This run uses the IHP SG13G2 PDK with a modified .lib file. The gates' delay, capacitance and power values were changed, so the results differ from those of the original IHP SG13G2. The other PDK files (.lef, .gds, wire RC) are unchanged.

<file path="config.mk">
export PLATFORM = ihp-sg13g2
export DESIGN_NAME = multu_hilo_unit_flat
export DESIGN_NICKNAME = d
export VERILOG_FILES = /design/src/rtl/alu_pkg.sv /design/src/rtl/multu_hilo_unit_if.sv /design/src/rtl/multu_hilo_unit_core.sv /design/src/rtl/multu_hilo_unit.sv /design/src/flat_wrapper.sv
export SDC_FILE = /design/constraint.sdc
export NUM_CORES = 1
export LEC_CHECK = 0
export BUFFER_PORTS_ARGS = -buffer_cell sg13g2_buf_2
export CAP_MARGIN = 0
export CELL_PAD_IN_SITES_DETAIL_PLACEMENT = 1
export CELL_PAD_IN_SITES_GLOBAL_PLACEMENT = 1
export CORE_MARGIN = 20
export CORE_UTILIZATION = 45
export CTS_CLUSTER_DIAMETER = 80
export DETAILED_ROUTE_END_ITERATION = 8
export LIB_FILES = /design/modified/sg13g2_stdcell_typ_1p20V_25C.lib
export PLACE_DENSITY = 0.87
export SLEW_MARGIN = 40
export SYNTH_ARGS = -nofsm -noshare
export SYNTH_HDL_FRONTEND = slang
export SYNTH_SLANG_ARGS = --single-unit
</file>
<file path="constraint.sdc">
create_clock -name clk -period 4.2 [get_ports clk]
set_input_delay 0 -clock clk [delete_from_list [all_inputs] [get_ports clk]]
set_output_delay 0 -clock clk [all_outputs]
set_load 0.02 [all_outputs]
</file>
<file path="src/rtl/alu_pkg.sv">
// Shared ALU definitions: MIPS funct codes and the multiplier FSM state encoding.
package alu_pkg;

  localparam logic [5:0] ADD   = 6'b100000;
  localparam logic [5:0] SUB   = 6'b100010;
  localparam logic [5:0] AND   = 6'b100100;
  localparam logic [5:0] OR    = 6'b100101;
  localparam logic [5:0] SLT   = 6'b101010;
  localparam logic [5:0] SRL   = 6'b000010;
  localparam logic [5:0] MFHI  = 6'b010000;
  localparam logic [5:0] MFLO  = 6'b010010;
  localparam logic [5:0] MULTU = 6'b011001;

  typedef enum logic {
    IDLE = 1'b0,
    RUN  = 1'b1
  } state_e;

endpackage

</file>
<file path="src/rtl/multu_hilo_unit_if.sv">
// Execution-stage result bus: operands, function code, upstream results and the selected output.
interface multu_hilo_unit_if;

  logic [31:0] dataA;
  logic [31:0] dataB;
  logic [5:0]  Signal;
  logic [31:0] aluOut;
  logic [31:0] shifterOut;
  logic [31:0] dataOut;
  logic        busy;
  logic        done;

  modport master (
    output dataA, dataB, Signal, aluOut, shifterOut,
    input  dataOut, busy, done
  );

  modport slave (
    input  dataA, dataB, Signal, aluOut, shifterOut,
    output dataOut, busy, done
  );

endinterface

</file>
<file path="src/rtl/multu_hilo_unit_core.sv">
// 32-step shift-add unsigned multiplier; load_o strobes the final stepped product for HI/LO.
module multu_core
  import alu_pkg::*;
(
  input  logic        clk,
  input  logic        reset,
  input  logic        start_i,
  input  logic [31:0] mcand_i,
  input  logic [31:0] mplier_i,
  output logic [63:0] product_o,
  output logic        busy_o,
  output logic        done_o,
  output logic        load_o
);

  state_e      state_q, state_d;
  logic [63:0] prod_q, prod_d;
  logic [31:0] mcand_q, mcand_d;
  logic [4:0]  cnt_q, cnt_d;
  logic        done_q, done_d;
  logic [32:0] upper;
  logic [63:0] step;

  // 33-bit add keeps the carry so all-ones operands do not overflow the top half
  always_comb begin
    upper = prod_q[0] ? ({1'b0, prod_q[63:32]} + {1'b0, mcand_q})
                      : {1'b0, prod_q[63:32]};
    step  = {upper, prod_q[31:1]};
  end

  always_comb begin
    state_d = state_q;
    prod_d  = prod_q;
    mcand_d = mcand_q;
    cnt_d   = cnt_q;
    done_d  = 1'b0;
    load_o  = 1'b0;
    case (state_q)
      IDLE: begin
        if (start_i) begin
          prod_d  = {32'b0, mplier_i};
          mcand_d = mcand_i;
          cnt_d   = '0;
          state_d = RUN;
        end
      end
      RUN: begin
        prod_d = step;
        cnt_d  = cnt_q + 5'd1;
        if (cnt_q == 5'd31) begin
          done_d  = 1'b1;
          load_o  = 1'b1;
          state_d = IDLE;
        end
      end
      default: state_d = IDLE;
    endcase
  end

  always_ff @(posedge clk) begin
    if (reset) begin
      state_q <= IDLE;
      prod_q  <= '0;
      mcand_q <= '0;
      cnt_q   <= '0;
      done_q  <= 1'b0;
    end else begin
      state_q <= state_d;
      prod_q  <= prod_d;
      mcand_q <= mcand_d;
      cnt_q   <= cnt_d;
      done_q  <= done_d;
    end
  end

  assign product_o = step;
  assign busy_o    = (state_q == RUN);
  assign done_o    = done_q;

endmodule

</file>
<file path="src/rtl/multu_hilo_unit.sv">
// HI/LO register pair plus the execution-stage result selector around the MULTU core.
module multu_hilo_unit
  import alu_pkg::*;
(
  input logic               clk,
  input logic               reset,
  multu_hilo_unit_if.slave  bus
);

  logic [31:0] hi_q, lo_q;
  logic [63:0] product;
  logic        load;

  multu_core u_core (
    .clk       (clk),
    .reset     (reset),
    .start_i   (bus.Signal == MULTU),
    .mcand_i   (bus.dataA),
    .mplier_i  (bus.dataB),
    .product_o (product),
    .busy_o    (bus.busy),
    .done_o    (bus.done),
    .load_o    (load)
  );

  always_ff @(posedge clk) begin
    if (reset) begin
      hi_q <= '0;
      lo_q <= '0;
    end else if (load) begin
      hi_q <= product[63:32];
      lo_q <= product[31:0];
    end
  end

  always_comb begin
    bus.dataOut = '0;
    if (!reset) begin
      case (bus.Signal)
        ADD, SUB, AND, OR, SLT: bus.dataOut = bus.aluOut;
        SRL:                    bus.dataOut = bus.shifterOut;
        MFHI:                   bus.dataOut = hi_q;
        MFLO:                   bus.dataOut = lo_q;
        default:                bus.dataOut = '0;
      endcase
    end
  end

endmodule

</file>
<file path="src/flat_wrapper.sv">
// flat-port wrapper written by rule: the top's interface ports become plain ports
module multu_hilo_unit_flat import alu_pkg::*;
  (clk, reset, bus_dataA, bus_dataB, bus_Signal, bus_aluOut, bus_shifterOut, bus_dataOut, bus_busy, bus_done);
  multu_hilo_unit_if bus_i ();
  input logic clk;
  input logic reset;
  input wire logic [$bits(bus_i.dataA)-1:0] bus_dataA;
  input wire logic [$bits(bus_i.dataB)-1:0] bus_dataB;
  input wire logic [$bits(bus_i.Signal)-1:0] bus_Signal;
  input wire logic [$bits(bus_i.aluOut)-1:0] bus_aluOut;
  input wire logic [$bits(bus_i.shifterOut)-1:0] bus_shifterOut;
  output wire logic [$bits(bus_i.dataOut)-1:0] bus_dataOut;
  output wire logic [$bits(bus_i.busy)-1:0] bus_busy;
  output wire logic [$bits(bus_i.done)-1:0] bus_done;
  assign bus_i.dataA = bus_dataA;
  assign bus_i.dataB = bus_dataB;
  assign bus_i.Signal = bus_Signal;
  assign bus_i.aluOut = bus_aluOut;
  assign bus_i.shifterOut = bus_shifterOut;
  assign bus_dataOut = bus_i.dataOut;
  assign bus_busy = bus_i.busy;
  assign bus_done = bus_i.done;
  multu_hilo_unit u_core (.clk(clk), .reset(reset), .bus(bus_i));
endmodule
</file>
<file path="ihp-sg13g2_excerpts/config.mk">
# Some lines of ihp-sg13g2/config.mk
# A value set with ?= is a default, which the design's own settings replace.
export DONT_USE_CELLS += \
sg13g2_lgcp_1 \
sg13g2_sighold \
sg13g2_slgcp_1 \
sg13g2_dfrbp_2
export MIN_ROUTING_LAYER    ?= Metal2
export MAX_ROUTING_LAYER    ?= Metal5
</file>
<file path="ihp-sg13g2_excerpts/tech.lef">
# Some lines of ihp-sg13g2/lef/sg13g2_tech.lef
LAYER Metal2
  TYPE ROUTING ;
  DIRECTION VERTICAL ;
  PITCH 0.48 ;
  WIDTH 0.20 ;
END Metal2
LAYER Metal3
  TYPE ROUTING ;
  DIRECTION HORIZONTAL ;
  PITCH 0.42 ;
  WIDTH 0.20 ;
END Metal3
LAYER Metal4
  TYPE ROUTING ;
  DIRECTION VERTICAL ;
  PITCH 0.48 ;
  WIDTH 0.20 ;
END Metal4
LAYER Metal5
  TYPE ROUTING ;
  DIRECTION HORIZONTAL ;
  PITCH 0.42 ;
  WIDTH 0.20 ;
END Metal5
# Some lines of ihp-sg13g2/lef/sg13g2_stdcell.lef
SITE CoreSite
  CLASS CORE ;
  SIZE 0.48 BY 3.78 ;
END CoreSite
</file>
<file path="ihp-sg13g2_excerpts/setRC.tcl">
# Some lines of ihp-sg13g2/setRC.tcl
# kohm/um and pF/um, for estimates until the routed wires are extracted.
set_layer_rc -layer Metal2 -resistance 2.53519E-03 -capacitance 1.69121E-04
set_layer_rc -layer Metal3 -resistance 1.54329E-03 -capacitance 1.82832E-04
set_layer_rc -layer Metal4 -resistance 6.31424E-04 -capacitance 1.66454E-04
set_layer_rc -layer Metal5 -resistance 6.84051E-04 -capacitance 8.57431E-05
set_wire_rc -signal -resistance 2.07259E-03 -capacitance 1.73072E-04
set_wire_rc -clock -resistance 2.48603E-03 -capacitance 1.44812E-04
</file>
<file path="ihp-sg13g2_excerpts/modified/cells.lib">
/* modified .lib (not the original values) */
/* Excerpt of the modified library that the flow read. Cells: for some kinds of gate, the type with
   the most instances after synthesis of run 1. Some cells of the worst setup path after layout of
   run 1 are included. Some of that path's arcs have their delay table, with only the index points
   near the path's slews and loads. Where several tables fit an arc's edges, the slowest sets its
   delay; tables that set no delay on this path are left out. Further tables are examples, with
   their first few index points only. Other cells, attributes and tables are omitted. */
/* /design/modified/sg13g2_stdcell_typ_1p20V_25C.lib (modified) */
library (sg13g2_stdcell_typ_1p20V_25C) {
  delay_model : table_lookup;
  capacitive_load_unit (1,pf);
  leakage_power_unit : "1pW";
  time_unit : "1ns";
  voltage_unit : "1V";
  input_threshold_pct_fall : 50;
  input_threshold_pct_rise : 50;
  nom_voltage : 1.2;
  output_threshold_pct_fall : 50;
  output_threshold_pct_rise : 50;
  slew_lower_threshold_pct_fall : 20;
  slew_lower_threshold_pct_rise : 20;
  slew_upper_threshold_pct_fall : 80;
  slew_upper_threshold_pct_rise : 80;
  power_lut_template (POWER_7x7ds1) {
    variable_1 : input_transition_time;
    variable_2 : total_output_net_capacitance;
  }
  lu_table_template (TIMING_DELAY_7x7ds1) {
    variable_1 : input_net_transition;
    variable_2 : total_output_net_capacitance;
  }
  power_lut_template (passive_POWER_7x1ds1) {
    variable_1 : input_transition_time;
  }
  cell (sg13g2_a21oi_1) {
    area : 9.072;
    cell_leakage_power : 100.74;
    pin (Y) {
      direction : "output";
      function : "!((A1*A2)+B1)";
      internal_power () {
        related_pin : "B1";
        rise_power (POWER_7x7ds1) {
          index_1 ("0.0186, 0.0966");
          index_2 ("0.001, 0.0234, 0.039");
          values ( \
            "0.0024914, 0.00298849, 0.00294263", \
            "0.00242536, 0.00271201, 0.00276537" \
          );
        }
      }
    }
    pin (A1) {
      direction : "input";
      capacitance : 0.00277281;
    }
    pin (A2) {
      direction : "input";
      capacitance : 0.00280553;
    }
    pin (B1) {
      direction : "input";
      capacitance : 0.00264803;
    }
  }
  cell (sg13g2_a221oi_1) {
    area : 14.5152;
    pin (Y) {
      direction : "output";
      function : "!((A1*A2)+(B1*B2)+C1)";
      timing () {
        related_pin : "A2";
        timing_sense : negative_unate;
        timing_type : combinational;
        when : "(A1 * B1 * !B2 * !C1)";
        cell_rise (TIMING_DELAY_7x7ds1) {
          index_1 ("0.0966, 0.174");
          index_2 ("0.001, 0.0234");
          values ( \
            "0.220354, 0.517708", \
            "0.250786, 0.552369" \
          );
        }
      }
    }
    pin (A1) {
      direction : "input";
      capacitance : 0.00272923;
    }
    pin (A2) {
      direction : "input";
      capacitance : 0.00276227;
    }
    pin (B1) {
      direction : "input";
      capacitance : 0.00269057;
    }
    pin (B2) {
      direction : "input";
      capacitance : 0.00277894;
    }
    pin (C1) {
      direction : "input";
      capacitance : 0.00262743;
    }
  }
  cell (sg13g2_and2_1) {
    area : 9.072;
    cell_leakage_power : 83.9421;
    pin (X) {
      direction : "output";
      function : "(A*B)";
    }
    pin (A) {
      direction : "input";
      capacitance : 0.00195777;
    }
    pin (B) {
      direction : "input";
      capacitance : 0.00195281;
    }
  }
  cell (sg13g2_and3_1) {
    area : 12.7008;
    pin (X) {
      direction : "output";
      function : "(A*B*C)";
      timing () {
        related_pin : "C";
        timing_sense : positive_unate;
        timing_type : combinational;
        cell_rise (TIMING_DELAY_7x7ds1) {
          index_1 ("0.3294, 0.6408");
          index_2 ("0.001, 0.0234, 0.039, 0.0648");
          values ( \
            "0.304392, 0.437146, 0.510175, 0.628886", \
            "0.3798, 0.522918, 0.596642, 0.715595" \
          );
        }
      }
    }
    pin (A) {
      direction : "input";
      capacitance : 0.0019525;
    }
    pin (B) {
      direction : "input";
      capacitance : 0.0019361;
    }
    pin (C) {
      direction : "input";
      capacitance : 0.00194231;
    }
  }
  cell (sg13g2_buf_1) {
    area : 7.2576;
    cell_leakage_power : 86.0473;
    pin (X) {
      direction : "output";
      function : "A";
      timing () {
        related_pin : "A";
        timing_sense : positive_unate;
        timing_type : combinational;
        cell_rise (TIMING_DELAY_7x7ds1) {
          index_1 ("0.0186, 0.0966");
          index_2 ("0.001, 0.0234, 0.039");
          values ( \
            "0.0720663, 0.167207, 0.230392", \
            "0.120313, 0.216381, 0.279669" \
          );
        }
      }
    }
    pin (A) {
      direction : "input";
      capacitance : 0.00192388;
    }
  }
  cell (sg13g2_dfrbpq_1) {
    area : 48.9888;
    cell_leakage_power : 321.625;
    pin (Q) {
      direction : "output";
      function : "IQ";
      timing () {
        related_pin : "CLK";
        timing_sense : non_unate;
        timing_type : rising_edge;
        cell_fall (TIMING_DELAY_7x7ds1) {
          index_1 ("0.0186, 0.0966");
          index_2 ("0.001, 0.0234");
          values ( \
            "0.283884, 0.384777", \
            "0.353085, 0.45421" \
          );
        }
      }
    }
    pin (CLK) {
      direction : "input";
      capacitance : 0.00238192;
      internal_power () {
        rise_power (passive_POWER_7x1ds1) {
          index_1 ("0.0186, 0.0966");
          values ( \
            "0.0117096, 0.0113001" \
          );
        }
      }
    }
    pin (D) {
      direction : "input";
      capacitance : 0.00122087;
    }
    pin (RESET_B) {
      direction : "input";
      capacitance : 0.00437453;
    }
    ff (IQ,IQN) {
      clear : "RESET_B'";
      clocked_on : "CLK";
      next_state : "D";
    }
  }
  cell (sg13g2_inv_1) {
    area : 5.4432;
    cell_leakage_power : 46.6224;
    pin (Y) {
      direction : "output";
      function : "!(A)";
      timing () {
        related_pin : "A";
        timing_sense : negative_unate;
        timing_type : combinational;
        cell_rise (TIMING_DELAY_7x7ds1) {
          index_1 ("0.0186, 0.0966, 0.174");
          index_2 ("0.001, 0.0234, 0.039");
          values ( \
            "0.03496, 0.144325, 0.217833", \
            "0.0677168, 0.216544, 0.292981", \
            "0.0840808, 0.273751, 0.359103" \
          );
        }
      }
    }
    pin (A) {
      direction : "input";
      capacitance : 0.00272408;
    }
  }
  cell (sg13g2_mux2_1) {
    area : 18.144;
    cell_leakage_power : 179.827;
    pin (X) {
      direction : "output";
      function : "(!S*A0)+(S*A1)";
      timing () {
        related_pin : "A0";
        timing_sense : positive_unate;
        timing_type : combinational;
        cell_rise (TIMING_DELAY_7x7ds1) {
          index_1 ("0.0186, 0.0966");
          index_2 ("0.001, 0.0234");
          values ( \
            "0.0917597, 0.173782", \
            "0.133007, 0.215416" \
          );
        }
      }
    }
    pin (A0) {
      direction : "input";
      capacitance : 0.00272494;
    }
    pin (A1) {
      direction : "input";
      capacitance : 0.00282692;
    }
    pin (S) {
      direction : "input";
      capacitance : 0.0049493;
    }
  }
  cell (sg13g2_nand2_1) {
    area : 7.2576;
    cell_leakage_power : 50.3723;
    pin (Y) {
      direction : "output";
      function : "!(A*B)";
      internal_power () {
        related_pin : "B";
        rise_power (POWER_7x7ds1) {
          index_1 ("0.0186, 0.0966");
          index_2 ("0.001, 0.0234");
          values ( \
            "0.00237851, 0.00255841", \
            "0.00219249, 0.00239242" \
          );
        }
      }
    }
    pin (A) {
      direction : "input";
      capacitance : 0.00210673;
    }
    pin (B) {
      direction : "input";
      capacitance : 0.00217403;
    }
  }
  cell (sg13g2_nand2b_1) {
    area : 9.072;
    pin (Y) {
      direction : "output";
      function : "!(!A_N*B)";
      timing () {
        related_pin : "A_N";
        timing_sense : positive_unate;
        timing_type : combinational;
        cell_rise (TIMING_DELAY_7x7ds1) {
          index_1 ("0.174, 0.3294, 0.6408");
          index_2 ("0.001, 0.0234");
          values ( \
            "0.10541, 0.171392", \
            "0.134752, 0.202951", \
            "0.174397, 0.248734" \
          );
        }
      }
    }
    pin (A_N) {
      direction : "input";
      capacitance : 0.00163679;
    }
    pin (B) {
      direction : "input";
      capacitance : 0.00220852;
    }
  }
  cell (sg13g2_nor2_1) {
    area : 7.2576;
    cell_leakage_power : 79.6066;
    pin (Y) {
      direction : "output";
      function : "!(A+B)";
    }
    pin (A) {
      direction : "input";
      capacitance : 0.00301027;
    }
    pin (B) {
      direction : "input";
      capacitance : 0.00288987;
    }
  }
  cell (sg13g2_nor2_2) {
    area : 10.8864;
    pin (Y) {
      direction : "output";
      function : "!(A+B)";
      timing () {
        related_pin : "A";
        timing_sense : negative_unate;
        timing_type : combinational;
        cell_rise (TIMING_DELAY_7x7ds1) {
          index_1 ("0.0966, 0.174, 0.3294");
          index_2 ("0.001, 0.0234, 0.039");
          values ( \
            "0.0721373, 0.157433, 0.210509", \
            "0.085779, 0.184839, 0.241011", \
            "0.101937, 0.228255, 0.292862" \
          );
        }
      }
    }
    pin (A) {
      direction : "input";
      capacitance : 0.00574529;
    }
    pin (B) {
      direction : "input";
      capacitance : 0.00554828;
    }
  }
  cell (sg13g2_o21ai_1) {
    area : 9.072;
    cell_leakage_power : 74.7176;
    pin (Y) {
      direction : "output";
      function : "!((A1+A2)*B1)";
      timing () {
        related_pin : "A1";
        timing_sense : negative_unate;
        timing_type : combinational;
        cell_rise (TIMING_DELAY_7x7ds1) {
          index_1 ("0.0966, 0.174");
          index_2 ("0.001, 0.0234");
          values ( \
            "0.145883, 0.391729", \
            "0.174243, 0.43416" \
          );
        }
      }
    }
    pin (A1) {
      direction : "input";
      capacitance : 0.00310183;
    }
    pin (A2) {
      direction : "input";
      capacitance : 0.00307335;
    }
    pin (B1) {
      direction : "input";
      capacitance : 0.00295286;
    }
  }
  cell (sg13g2_or2_1) {
    area : 9.072;
    cell_leakage_power : 105.703;
    pin (X) {
      direction : "output";
      function : "(A+B)";
      timing () {
        related_pin : "A";
        timing_sense : positive_unate;
        timing_type : combinational;
        cell_rise (TIMING_DELAY_7x7ds1) {
          index_1 ("0.0186, 0.0966");
          index_2 ("0.001, 0.0234, 0.039");
          values ( \
            "0.0569304, 0.123564, 0.167432", \
            "0.0944657, 0.161628, 0.205549" \
          );
        }
      }
    }
    pin (A) {
      direction : "input";
      capacitance : 0.00251812;
    }
    pin (B) {
      direction : "input";
      capacitance : 0.00234306;
    }
  }
  cell (sg13g2_tiehi) {
    area : 7.2576;
    cell_leakage_power : 40.6463;
    pin (L_HI) {
      direction : "output";
      function : "1";
    }
  }
  cell (sg13g2_xnor2_1) {
    area : 14.5152;
    cell_leakage_power : 142.18;
    pin (Y) {
      direction : "output";
      function : "!(A^B)";
    }
    pin (A) {
      direction : "input";
      capacitance : 0.00579044;
    }
    pin (B) {
      direction : "input";
      capacitance : 0.00524096;
    }
  }
  cell (sg13g2_xor2_1) {
    area : 14.5152;
    pin (X) {
      direction : "output";
      function : "(A^B)";
      timing () {
        related_pin : "B";
        timing_sense : positive_unate;
        timing_type : combinational;
        when : "!A";
        cell_rise (TIMING_DELAY_7x7ds1) {
          index_1 ("0.0186, 0.0966");
          index_2 ("0.001, 0.0234");
          values ( \
            "0.123517, 0.335523", \
            "0.17519, 0.390779" \
          );
        }
      }
    }
    pin (A) {
      direction : "input";
      capacitance : 0.00591763;
    }
    pin (B) {
      direction : "input";
      capacitance : 0.00528968;
    }
  }
}
</file>
# results with the modified .lib
# Use of the excerpt's cells after synthesis of run 1
[synth_cells_by_type]
columns = ["cell_type", "n", "total_area_um2"]
rows = [
  ["nand2_1", 258, 1872.5],
  ["a21oi_1", 215, 1950.5],
  ["dfrbpq_1", 167, 8181.1],
  ["nor2_1", 123, 892.7],
  ["buf_1", 114, 827.4],
  ["o21ai_1", 72, 653.2],
  ["xnor2_1", 36, 522.5],
  ["and2_1", 30, 272.2],
  ["xor2_1", 25, 362.9],
  ["inv_1", 17, 92.5],
  ["nand2b_1", 14, 127.0],
  ["or2_1", 11, 99.8],
  ["a221oi_1", 7, 101.6],
  ["mux2_1", 5, 90.7],
  ["and3_1", 5, 63.5],
  ["nor2_2", 2, 21.8],
  ["tiehi", 1, 7.3],
  ["other types (19)", 180, 2014.7],
  ["all cells", 1282, 18153.8],
]

# Worst setup path after layout of run 1, arc by arc
# Extracted parasitics: loads include the wires, and delays are computed at the effective capacitance, not at the whole load.
[layout_path_start]
path_type = "register -> register"
launch_clock_arrival_ns = 0.5465
[layout_path_arcs]
columns = ["cell_type", "pins", "edge_in_out", "wire_delay_in_ns", "in_slew_ns", "fanout", "load_pF", "cell_delay_ns"]
rows = [
  ["dfrbpq_1", "CLK->Q", "rise->fall", 0.0000, 0.0406, 4, 0.0217, 0.3963],
  ["nor2_2", "A->Y", "fall->rise", 0.0002, 0.1362, 3, 0.0147, 0.1353],
  ["a221oi_1", "B2->Y", "rise->fall", 0.0002, 0.1075, 2, 0.0103, 0.1866],
  ["a221oi_1", "A2->Y", "fall->rise", 0.0002, 0.1621, 2, 0.0132, 0.4104],
  ["nor3_2", "A->Y", "rise->fall", 0.0003, 0.3358, 3, 0.0116, 0.1472],
  ["o21ai_1", "A1->Y", "fall->rise", 0.0001, 0.0997, 3, 0.0218, 0.3758],
  ["and3_1", "C->X", "rise->rise", 0.0008, 0.3724, 6, 0.0304, 0.4814],
  ["a221oi_1", "B2->Y", "rise->fall", 0.0005, 0.2253, 1, 0.0048, 0.1939],
  ["o21ai_1", "A2->Y", "fall->rise", 0.0000, 0.1811, 3, 0.0104, 0.2838],
  ["nand2b_1", "A_N->Y", "rise->rise", 0.0001, 0.2404, 1, 0.0036, 0.1256],
  ["and4_1", "C->X", "rise->rise", 0.0000, 0.0420, 1, 0.0062, 0.2695],
  ["xor2_1", "B->X", "rise->rise", 0.0000, 0.0821, 2, 0.0081, 0.2337],
  ["a21oi_1", "A2->Y", "rise->fall", 0.0000, 0.1787, 1, 0.0019, 0.1435],
]
[layout_path_end]
arrival_ns = 3.9321
required_ns = 4.4932
setup_slack_ns = 0.5610

# results with the modified .lib
==> results of run 1 <==
-- worst register-to-register path: stages (launching register included) --
cell	delay, ns
dfrbpq_1	0.40
nor2_2	0.14
a221oi_1	0.19
a221oi_1	0.41
nor3_2	0.15
o21ai_1	0.38
and3_1	0.48
a221oi_1	0.19
o21ai_1	0.28
nand2b_1	0.13
and4_1	0.27
xor2_1	0.23
a21oi_1	0.14
-- kinds of logic (layout without fill, tap and decap cells) --
family | count (synthesis) | after routing | synth area share
and+or+nand+nor | 519 | 519 | 0.230
xor gates and xnor gates | 61 | 61 | 0.0488
other | 1 | 167 | 0.000400
muxes | 5 | 5 | 0.00500
DFF | 167 | 167 | 0.451
AOI/OAI and AO/OA | 377 | 377 | 0.200
buffers and inverters | 152 | 436 | 0.0655
-- worst min-delay path by stage --
| stage | start | endpoint |
|---|---|---|
| floorplan | bus_dataA[0] | u_core.u_core.mcand_q[0] |
| global placement | bus_dataA[30] | u_core.u_core.mcand_q[30] |
| detailed placement | bus_dataA[3] | u_core.u_core.mcand_q[3] |
| CTS | bus_Signal[3] | u_core.u_core.prod_q[6] |
| global route | bus_dataA[20] | u_core.u_core.mcand_q[20] |
| finish | bus_Signal[3] | u_core.u_core.prod_q[6] |
-- routing by layer --
metal | vias up | share of wire | global-route usage
Metal1 | 5192 | - | -
Metal2 | 4746 | 0.58 | 0.300
Metal3 | 249 | 0.39 | 0.154
Metal4 | 0 | 0.033 | 0.00338
Metal5 | - | 0 | 0
-- power groups by stage --
stage          Sequential (mW)  Clock [mW]  Combinational [mW]
6_report                  2.28        1.40               0.145
5_1_grt                   2.28        1.48               0.161
4_1_cts                   2.28        1.41               0.139
3_5_place_dp              2.31           0               0.108
3_3_place_gp              2.31           0               0.105
2_1_floorplan             2.31           0              0.0529
-- Yosys cell counts (all sizes together) --
library cell | n | area (sq um)
nand2 | 260 | 1890
a21oi | 218 | 1990
dfrbpq | 167 | 8180
buf | 133 | 1080
nor2 | 125 | 914
a22oi | 76 | 824
o21ai | 72 | 653
xnor2 | 36 | 523
and2 | 30 | 272
xor2 | 25 | 363
nand3 | 22 | 200
inv | 19 | 107
nor3 | 16 | 152
nand2b | 14 | 127
nand3b | 12 | 152
or2 | 11 | 99.8
a221oi | 7 | 102
nor4 | 7 | 98.0
nand4 | 6 | 65.3
and3 | 5 | 63.5
mux2 | 5 | 90.7
a21o | 4 | 50.8
nor2b | 3 | 27.2
or3 | 3 | 38.1
or4 | 3 | 43.5
and4 | 2 | 29.0
tiehi | 1 | 7.26
-- metrics by stage --
| stage | power [mW] | hold WS [ns] | std cells |
|---|---|---|---|
| 2_1_floorplan | 2.36 | 0.165 | 1448 |
| 3_3_place_gp | 2.42 | 0.262 | 1606 |
| 3_5_place_dp | 2.42 | 0.268 | 1606 |
| 4_1_cts | 3.83 | 0.151 | 1732 |
| 5_1_grt | 3.92 | 0.232 | 1732 |
| 6_report | 3.83 | 0.184 | 1732 |
-- timing repair --
| action | in CTS | in global routing |
|---|---|---|
| resized for setup | 0 | 0 |
| hold buffers | 70 | 0 |
| endpoints found under the hold margin | 74 | 0 |
-- state kept, by name, summed over array words and instances (netlist names) --
signal,cells
u_core.hi_q,32
u_core.lo_q,32
u_core.u_core.busy_o,1
u_core.u_core.cnt_q,5
u_core.u_core.done_o,1
u_core.u_core.mcand_q,32
u_core.u_core.prod_q,64
-- final cells by class --
type | count | area [sq um] | share of cell area
Inverter | 19 | 107 | 0.00458
Multi-Input combinational cell | 962 | 8780 | 0.375
Sequential cell | 167 | 8180 | 0.350
Timing Repair Buffer | 361 | 3560 | 0.152
Clock buffer | 49 | 1500 | 0.0643
Tie cell | 167 | 1210 | 0.0518
Clock inverter | 7 | 38.1 | 0.00163
==> impl_results.md, run 1 <==
* Metal2 wire length at 28.1 mm
* Area after DPL at 20700 sq um
* Mapped cell area at 18200 sq um
* Die Wd at 241 um
* CP top delay family: compound AO/OA/AOI/OAI gates
* Worst Hold Class: in -> reg
* R2R cell count at 12
* Synthesized area per cell at 14.2 sq um
* Max-Cap Viols at 0
* Longest Clk Path Bufs at 3
* Clock-pin slew on the worst setup and hold paths at 0.04 ns
* Initial DRC Count at 661
* Vias at 10200
* Clock Skew at 0.0101 ns
* Synthesis warning total at 1
* Pleak at 672 nW
* #FFs+latches synth at 167
* Final hold violations at 0
* Initial antenna violation count at 0
* Antenna Cells at 0
* DRT Pass-1 Iters at 5
* Most frequent cells in the layout: nand2_1 (258), a21oi_1 (215), buf_2 (169)
* DRT Wirelength at 48.8 mm
* Unique masters post-synth at 36
* Critical-path cell list: nor2_2 > a221oi_1 > a221oi_1 > nor3_2 > o21ai_1 > and3_1 > a221oi_1 > o21ai_1 > nand2b_1 > and4_1 > xor2_1 > a21oi_1
* Max-fanout violation count at 1
* Final Max Tran Viols at 0
* Clock root cell: buf_8
* Pin count of the biggest net entering global routing at 17
* Actual slew at the worst max-slew pin at 0.960 ns
* Pre-CTS WS at 0.627 ns
* Die height at 241 um
* Failing checks: max-fanout violations
* Worst Setup End Kind: flip-flop
* First-pass GRT wire length at 74.8 mm
* Crit path arrival time at 3.93 ns
* Critical R2R Launch: u_core.u_core.prod_q[33]
* Status: finished with violations
* Buffers on Ports at 169
* Reg2reg end: u_core.hi_q[27]
* Setup violations, final at 0
* Worst setup path startpoint: u_core.u_core.prod_q[33]
* Required time worst endpoint at 4.49 ns
* CP Capture Point: u_core.hi_q[27]
* Critical path class: reg -> reg
* Setup TNS at 0 ns
* Sw frac at 0.154
* Final Core Density at 0.593
* Combinational fraction of design power at 0.038
* CTS sink count at 167
* Pwr dens at 164 nW/um^2
* Post-Syn Instances at 1282
* Total gr overflow at 0
* Row cnt at 52
* CP dominant cell by count: a221oi_1
* Clock share of power at 0.366
* Slew headroom at 0.617
* Worst-Skew Late Latency at 0.55 ns
* Design area at 23400 sq um
* I/O Pins at 170
* R2R setup slack at 0.56 ns
* Instance count on the critical path at 12
* CTS Buf Count at 49
* Metal4 WL post-DR at 1.60 mm
* Gpl congestion at 0.573
* Full die area at 58000 sq um
* Top achievable clock speed at 275 MHz
* Final Net Count at 1863
* Wire per inst at 28.2 um
* Tap Cells at 0
* Worst setup margin at 0.561 ns
* Largest stage delay, worst path at 0.48 ns
* CP Launch Type: flip-flop
* Area growth, synth to finish at 28.8%
* Post-route DRC at 0
* H-tree Lvls at 5
* Core Area at 39400 sq um
* Seq pwr share at 0.596
* Metal3 routed WL at 19.1 mm
* Psw at 590 uW
* Most common cell after layout, fill and taps aside: nand2_1
* Share of layout cells above drive strength 1 at 0.133
* RSZ-0062 raised after global routing: false
* Gr usage total at 0.110
* Starting Density at 0.460
* Vias in the first global route at 10500
* CTS tree: built
* Fin crit share at 0.866
* Worst IR Drop VDD at 0.00636 V
* Via/cell ratio at 5.88
* Post-route antenna net violation count at 0
* Setup bufs post-CTS at 0
* Crit path buffers/inverters at 0
* Worst-path maximum fanout at 6
* WHS Path Cells at 6
* Fin crit period at 3.64 ns
* Int Pwr at 3.24 mW
* Worst path slowest cell: and3_1
* Dpl hpwl at 37.0 mm
* Fillers at 2776
* Sequential element share of the synthesized area at 0.451
(Power assumes the default switching activity.)
==> run 2, diff against run 1 <==
--- a/config.mk
+++ b/config.mk
@@ -5,16 +5,18 @@
 export SDC_FILE = /design/constraint.sdc
 export NUM_CORES = 1
 export LEC_CHECK = 0
+export ABC_AREA = 1
 export BUFFER_PORTS_ARGS = -buffer_cell sg13g2_buf_2
 export CAP_MARGIN = 0
 export CELL_PAD_IN_SITES_DETAIL_PLACEMENT = 1
 export CELL_PAD_IN_SITES_GLOBAL_PLACEMENT = 1
 export CORE_MARGIN = 20
-export CORE_UTILIZATION = 45
+export CORE_UTILIZATION = 44
 export CTS_CLUSTER_DIAMETER = 80
 export DETAILED_ROUTE_END_ITERATION = 8
+export GPL_ROUTABILITY_DRIVEN = 0
 export LIB_FILES = /design/modified/sg13g2_stdcell_typ_1p20V_25C.lib
-export PLACE_DENSITY = 0.87
+export PLACE_DENSITY = 0.86
 export SLEW_MARGIN = 40
 export SYNTH_ARGS = -nofsm -noshare
 export SYNTH_HDL_FRONTEND = slang
# results with the modified .lib
==> run 2 against run 1 <==
  * The flow still finishes with violations (max-fanout violations)
  * Register-to-register slack improved by 0.68 ns
  * Power is essentially flat
  * Critical path depth is 3 lower
  * First-iteration DRC count decreased by 16%
  * Via count down 1.9%
  * Fmax grew 23%
  * Global-route usage shrank 0.25 points
  * Clock skew up 0.012 ns
  * Count of clock-buffer cells in the layout unchanged
  * Synthesized cell count increased by 3.7%
  * Non-clock buffer count fell by 27
  * Cell area decreased by 0.53%
  * Largest power group unchanged
  * Highest routed layer unchanged
==> impl_results.md, run 2 <==
* Pin count of the biggest net entering global routing at 17 (unchanged)
* CP Launch Type: flip-flop
* Full die area at 58300 sq um (+0.49%)
* Final hold violations at 0 (unchanged)
* Worst-Skew Late Latency at 0.55 ns (about the same)
* Pwr dens at 165 nW/um^2 (+0.46%)
* Vias at 9996 (-1.9%)
* Critical R2R Launch: u_core.u_core.busy_o
* Register area at 8180 sq um (unchanged)
* Dominant cells by area after synthesis: dfrbpq_1 (46%), nand2_1 (10%), o21ai_1 (8.0%), inv_1 (5.3%), nor2_1 (5.1%)
* Area of the multi-input gates at 8020 sq um (-8.6%)
* Die Wd at 241 um (+0.24%)
* Die height at 241 um (+0.24%)
* Setup violations, final at 0 (unchanged)
* Required time worst endpoint at 4.53 ns (+0.04 ns)
* Gr usage total at 0.108 (-0.00246)
* Actual slew at the worst max-slew pin at 0.493 ns (-0.467 ns)
* CTS sink count at 167 (unchanged)
* Failing checks: max-fanout violations
* Top achievable clock speed at 338 MHz (+23%)
* Fillers at 2890 (+4.1%)
* Mapped cell area at 17900 sq um (-1.6%)
* Longest Clk Path Bufs at 3 (unchanged)
* Synthesis warning total at 1 (unchanged)
* Slew headroom at 0.803 (+0.186)
* Setup TNS at 0 ns (unchanged)
* Final Net Count at 1943 (+4.3%)
* Antenna Cells at 0 (unchanged)
* I/O Pins at 170 (unchanged)
* Share of layout cells above drive strength 1 at 0.163 (+0.0300)
* Most common cell after layout, fill and taps aside: nand2_1
* Worst hold slack at 0.0483 ns (-0.136 ns)
* Worst-path maximum fanout at 8 (+2)
* Post-Syn Instances at 1329 (+3.7%)
* Status: finished with violations
* Tap Cells at 0 (unchanged)
* Post-Layout Cell Count at 1812 (+4.6%)
* Vias in the first global route at 10500 (-0.41%)
* Dpl cells at 1692 (+5.4%)
* Unique masters post-synth at 29 (-19%)
* Row cnt at 52 (unchanged)
* Area share of the largest cell type after synthesis at 0.458 (+0.00752)
* CTS Buf Count at 49 (unchanged)
* Max-fanout violation count at 1 (unchanged)
* Post-route antenna net violation count at 0 (unchanged)
* Worst Setup End Kind: flip-flop
* Starting Density at 0.452 (-0.00867)
* CP Capture Point: u_core.u_core.mcand_q[20]
* Power Total at 3.83 mW (about the same)
* Biggest register: u_core.u_core.prod_q
* First-pass GRT wire length at 73.5 mm (-1.8%)
* Post-synth top cells: nand2_1 (256), inv_1 (175), dfrbpq_1 (167)
* Dpl hpwl at 36.7 mm (-0.75%)
* RSZ-0062 raised after global routing: false
* Fin crit share at 0.704 (-0.163)
* Initial DRC Count at 558 (-16%)
* R2R cell count at 9 (-3)
* Buffers on Ports at 169 (unchanged)
* Fin crit period at 2.96 ns (-0.684 ns)
* Pleak at 664 nW (-1.2%)
* Largest register FFs at 64 (unchanged)
* Crit path arrival time at 3.29 ns (-0.64 ns)
* Post-synth top area cell: dfrbpq_1
* Prevailing post-synth register cell: dfrbpq_1
* Area growth, synth to finish at 30.3%
* DRT Pass-1 Iters at 4 (-1)
* Worst setup path startpoint: u_core.u_core.busy_o
* Post-route DRC at 0 (unchanged)
* Most frequent cells in the layout: nand2_1 (256), inv_1 (182), buf_2 (169)
* #FFs+latches synth at 167 (unchanged)
* Max-Cap Viols at 0 (unchanged)
* Reg2reg end: u_core.u_core.mcand_q[20]
* Wire per inst at 26.3 um (-6.6%)
* Most frequent cell after synthesis: nand2_1
* Total gr overflow at 0 (unchanged)
* Synthesized area per cell at 13.4 sq um (-5.1%)
* H-tree Lvls at 5 (unchanged)
* Clock-pin slew on the worst setup and hold paths at 0.05 ns (about the same)
* Worst Hold Class: in -> reg
* DRT Wirelength at 47.6 mm (-2.3%)
* Via/cell ratio at 5.52 (-6.2%)
* R2R setup slack at 1.24 ns (+0.68 ns)
* CTS tree: built
* Critical path class: reg -> reg
* Clock Skew at 0.0219 ns (+0.0118 ns)
* Initial antenna violation count at 0 (unchanged)
* Final Max Tran Viols at 0 (unchanged)
* Clock root cell: buf_8
* Sequential element share of the synthesized area at 0.458 (+0.00752)
* Worst IR Drop VDD at 0.0137 V (+120%)
* Core Area at 39500 sq um (+0.24%)
==> run 2: changes by cell type in the layout (fill, tap and decap cells not counted), sizes merged, moves of 22 or more <==
cell,change
and2,-30
xnor2,-30
inv,+161
a22oi,-35
o21ai,+85
a21oi,-151
nor3,+22
nand2,+63
nor2b,+31
==> run 2: area by class of cell <==
class                           count  area share
Tie cell                          167      0.0521
Sequential cell                   167       0.352
Multi-Input combinational cell    908       0.345
Clock buffer                       49      0.0647
Inverter                          180      0.0427
Timing Repair Buffer              334       0.142
Clock inverter                      7     0.00164
==> run 2: how the worst min path moves through the flow <==
| stage | start | to | slack, ns | cells after the start |
|---|---|---|---|---|
| floorplan | bus_dataA[7] | u_core.u_core.mcand_q[7] | 0.17 | 2 |
| global placement | bus_dataA[7] | u_core.u_core.mcand_q[7] | 0.27 | 3 |
| detailed placement | bus_dataA[8] | u_core.u_core.mcand_q[8] | 0.28 | 3 |
| CTS | bus_dataB[0] | u_core.u_core.prod_q[0] | 0.03 | 5 |
| global route | bus_dataB[0] | u_core.u_core.prod_q[0] | 0.04 | 5 |
| finish | bus_dataB[12] | u_core.u_core.prod_q[12] | 0.05 | 4 |
==> run 2: through the flow <==
step                      area (sq um)  worst slack, ns  utilization
after global routing             23300            0.985        0.588
final                            23300             1.24        0.588
after floorplan                  19100             1.90            -
after global placement           20700             1.58        0.523
after detailed placement         20700             1.47        0.523
after CTS                        23300             1.21        0.588
==> run 2: per-layer routing <==
| layer | up-vias | GRT usage | routed length (um) |
|---|---|---|---|
| Metal2 | 4611 | 0.296 | 27600 |
| Metal1 | 5167 | - | - |
| Metal4 | 0 | 0.00323 | 1630 |
| Metal5 | - | 0 | 0 |
| Metal3 | 218 | 0.149 | 18400 |
==> run 2: what timing repair did <==
item                      CTS  global route
setup buffers               0             0
hold buffers               64             0
hold endpoints to repair   68             0
gates resized for setup     0             0
==> run 2: cell families after synthesis <==
kind of cell,share of synthesized area
compound gates,0.159
xor+xnor,0.0195
buf+inv,0.0923
flops,0.458
other cells,0.000406
simple gates,0.270
==> run 2: worst max-delay path, stage by stage, from the launching register on <==
cell	delay, ns
dfrbpq_1	0.44
inv_1	0.15
nand2_1	0.18
inv_1	0.40
buf_1	0.29
buf_1	0.27
buf_1	0.28
nor2_1	0.08
nor3_1	0.09
dlygate4sd3_1	0.56
==> run 2: where the power goes <==
group / switching [mW] / internal (mW)
logic: 0.0834 / 0.0695
registers: 0.00294 / 2.28
clock network: 0.497 / 0.890
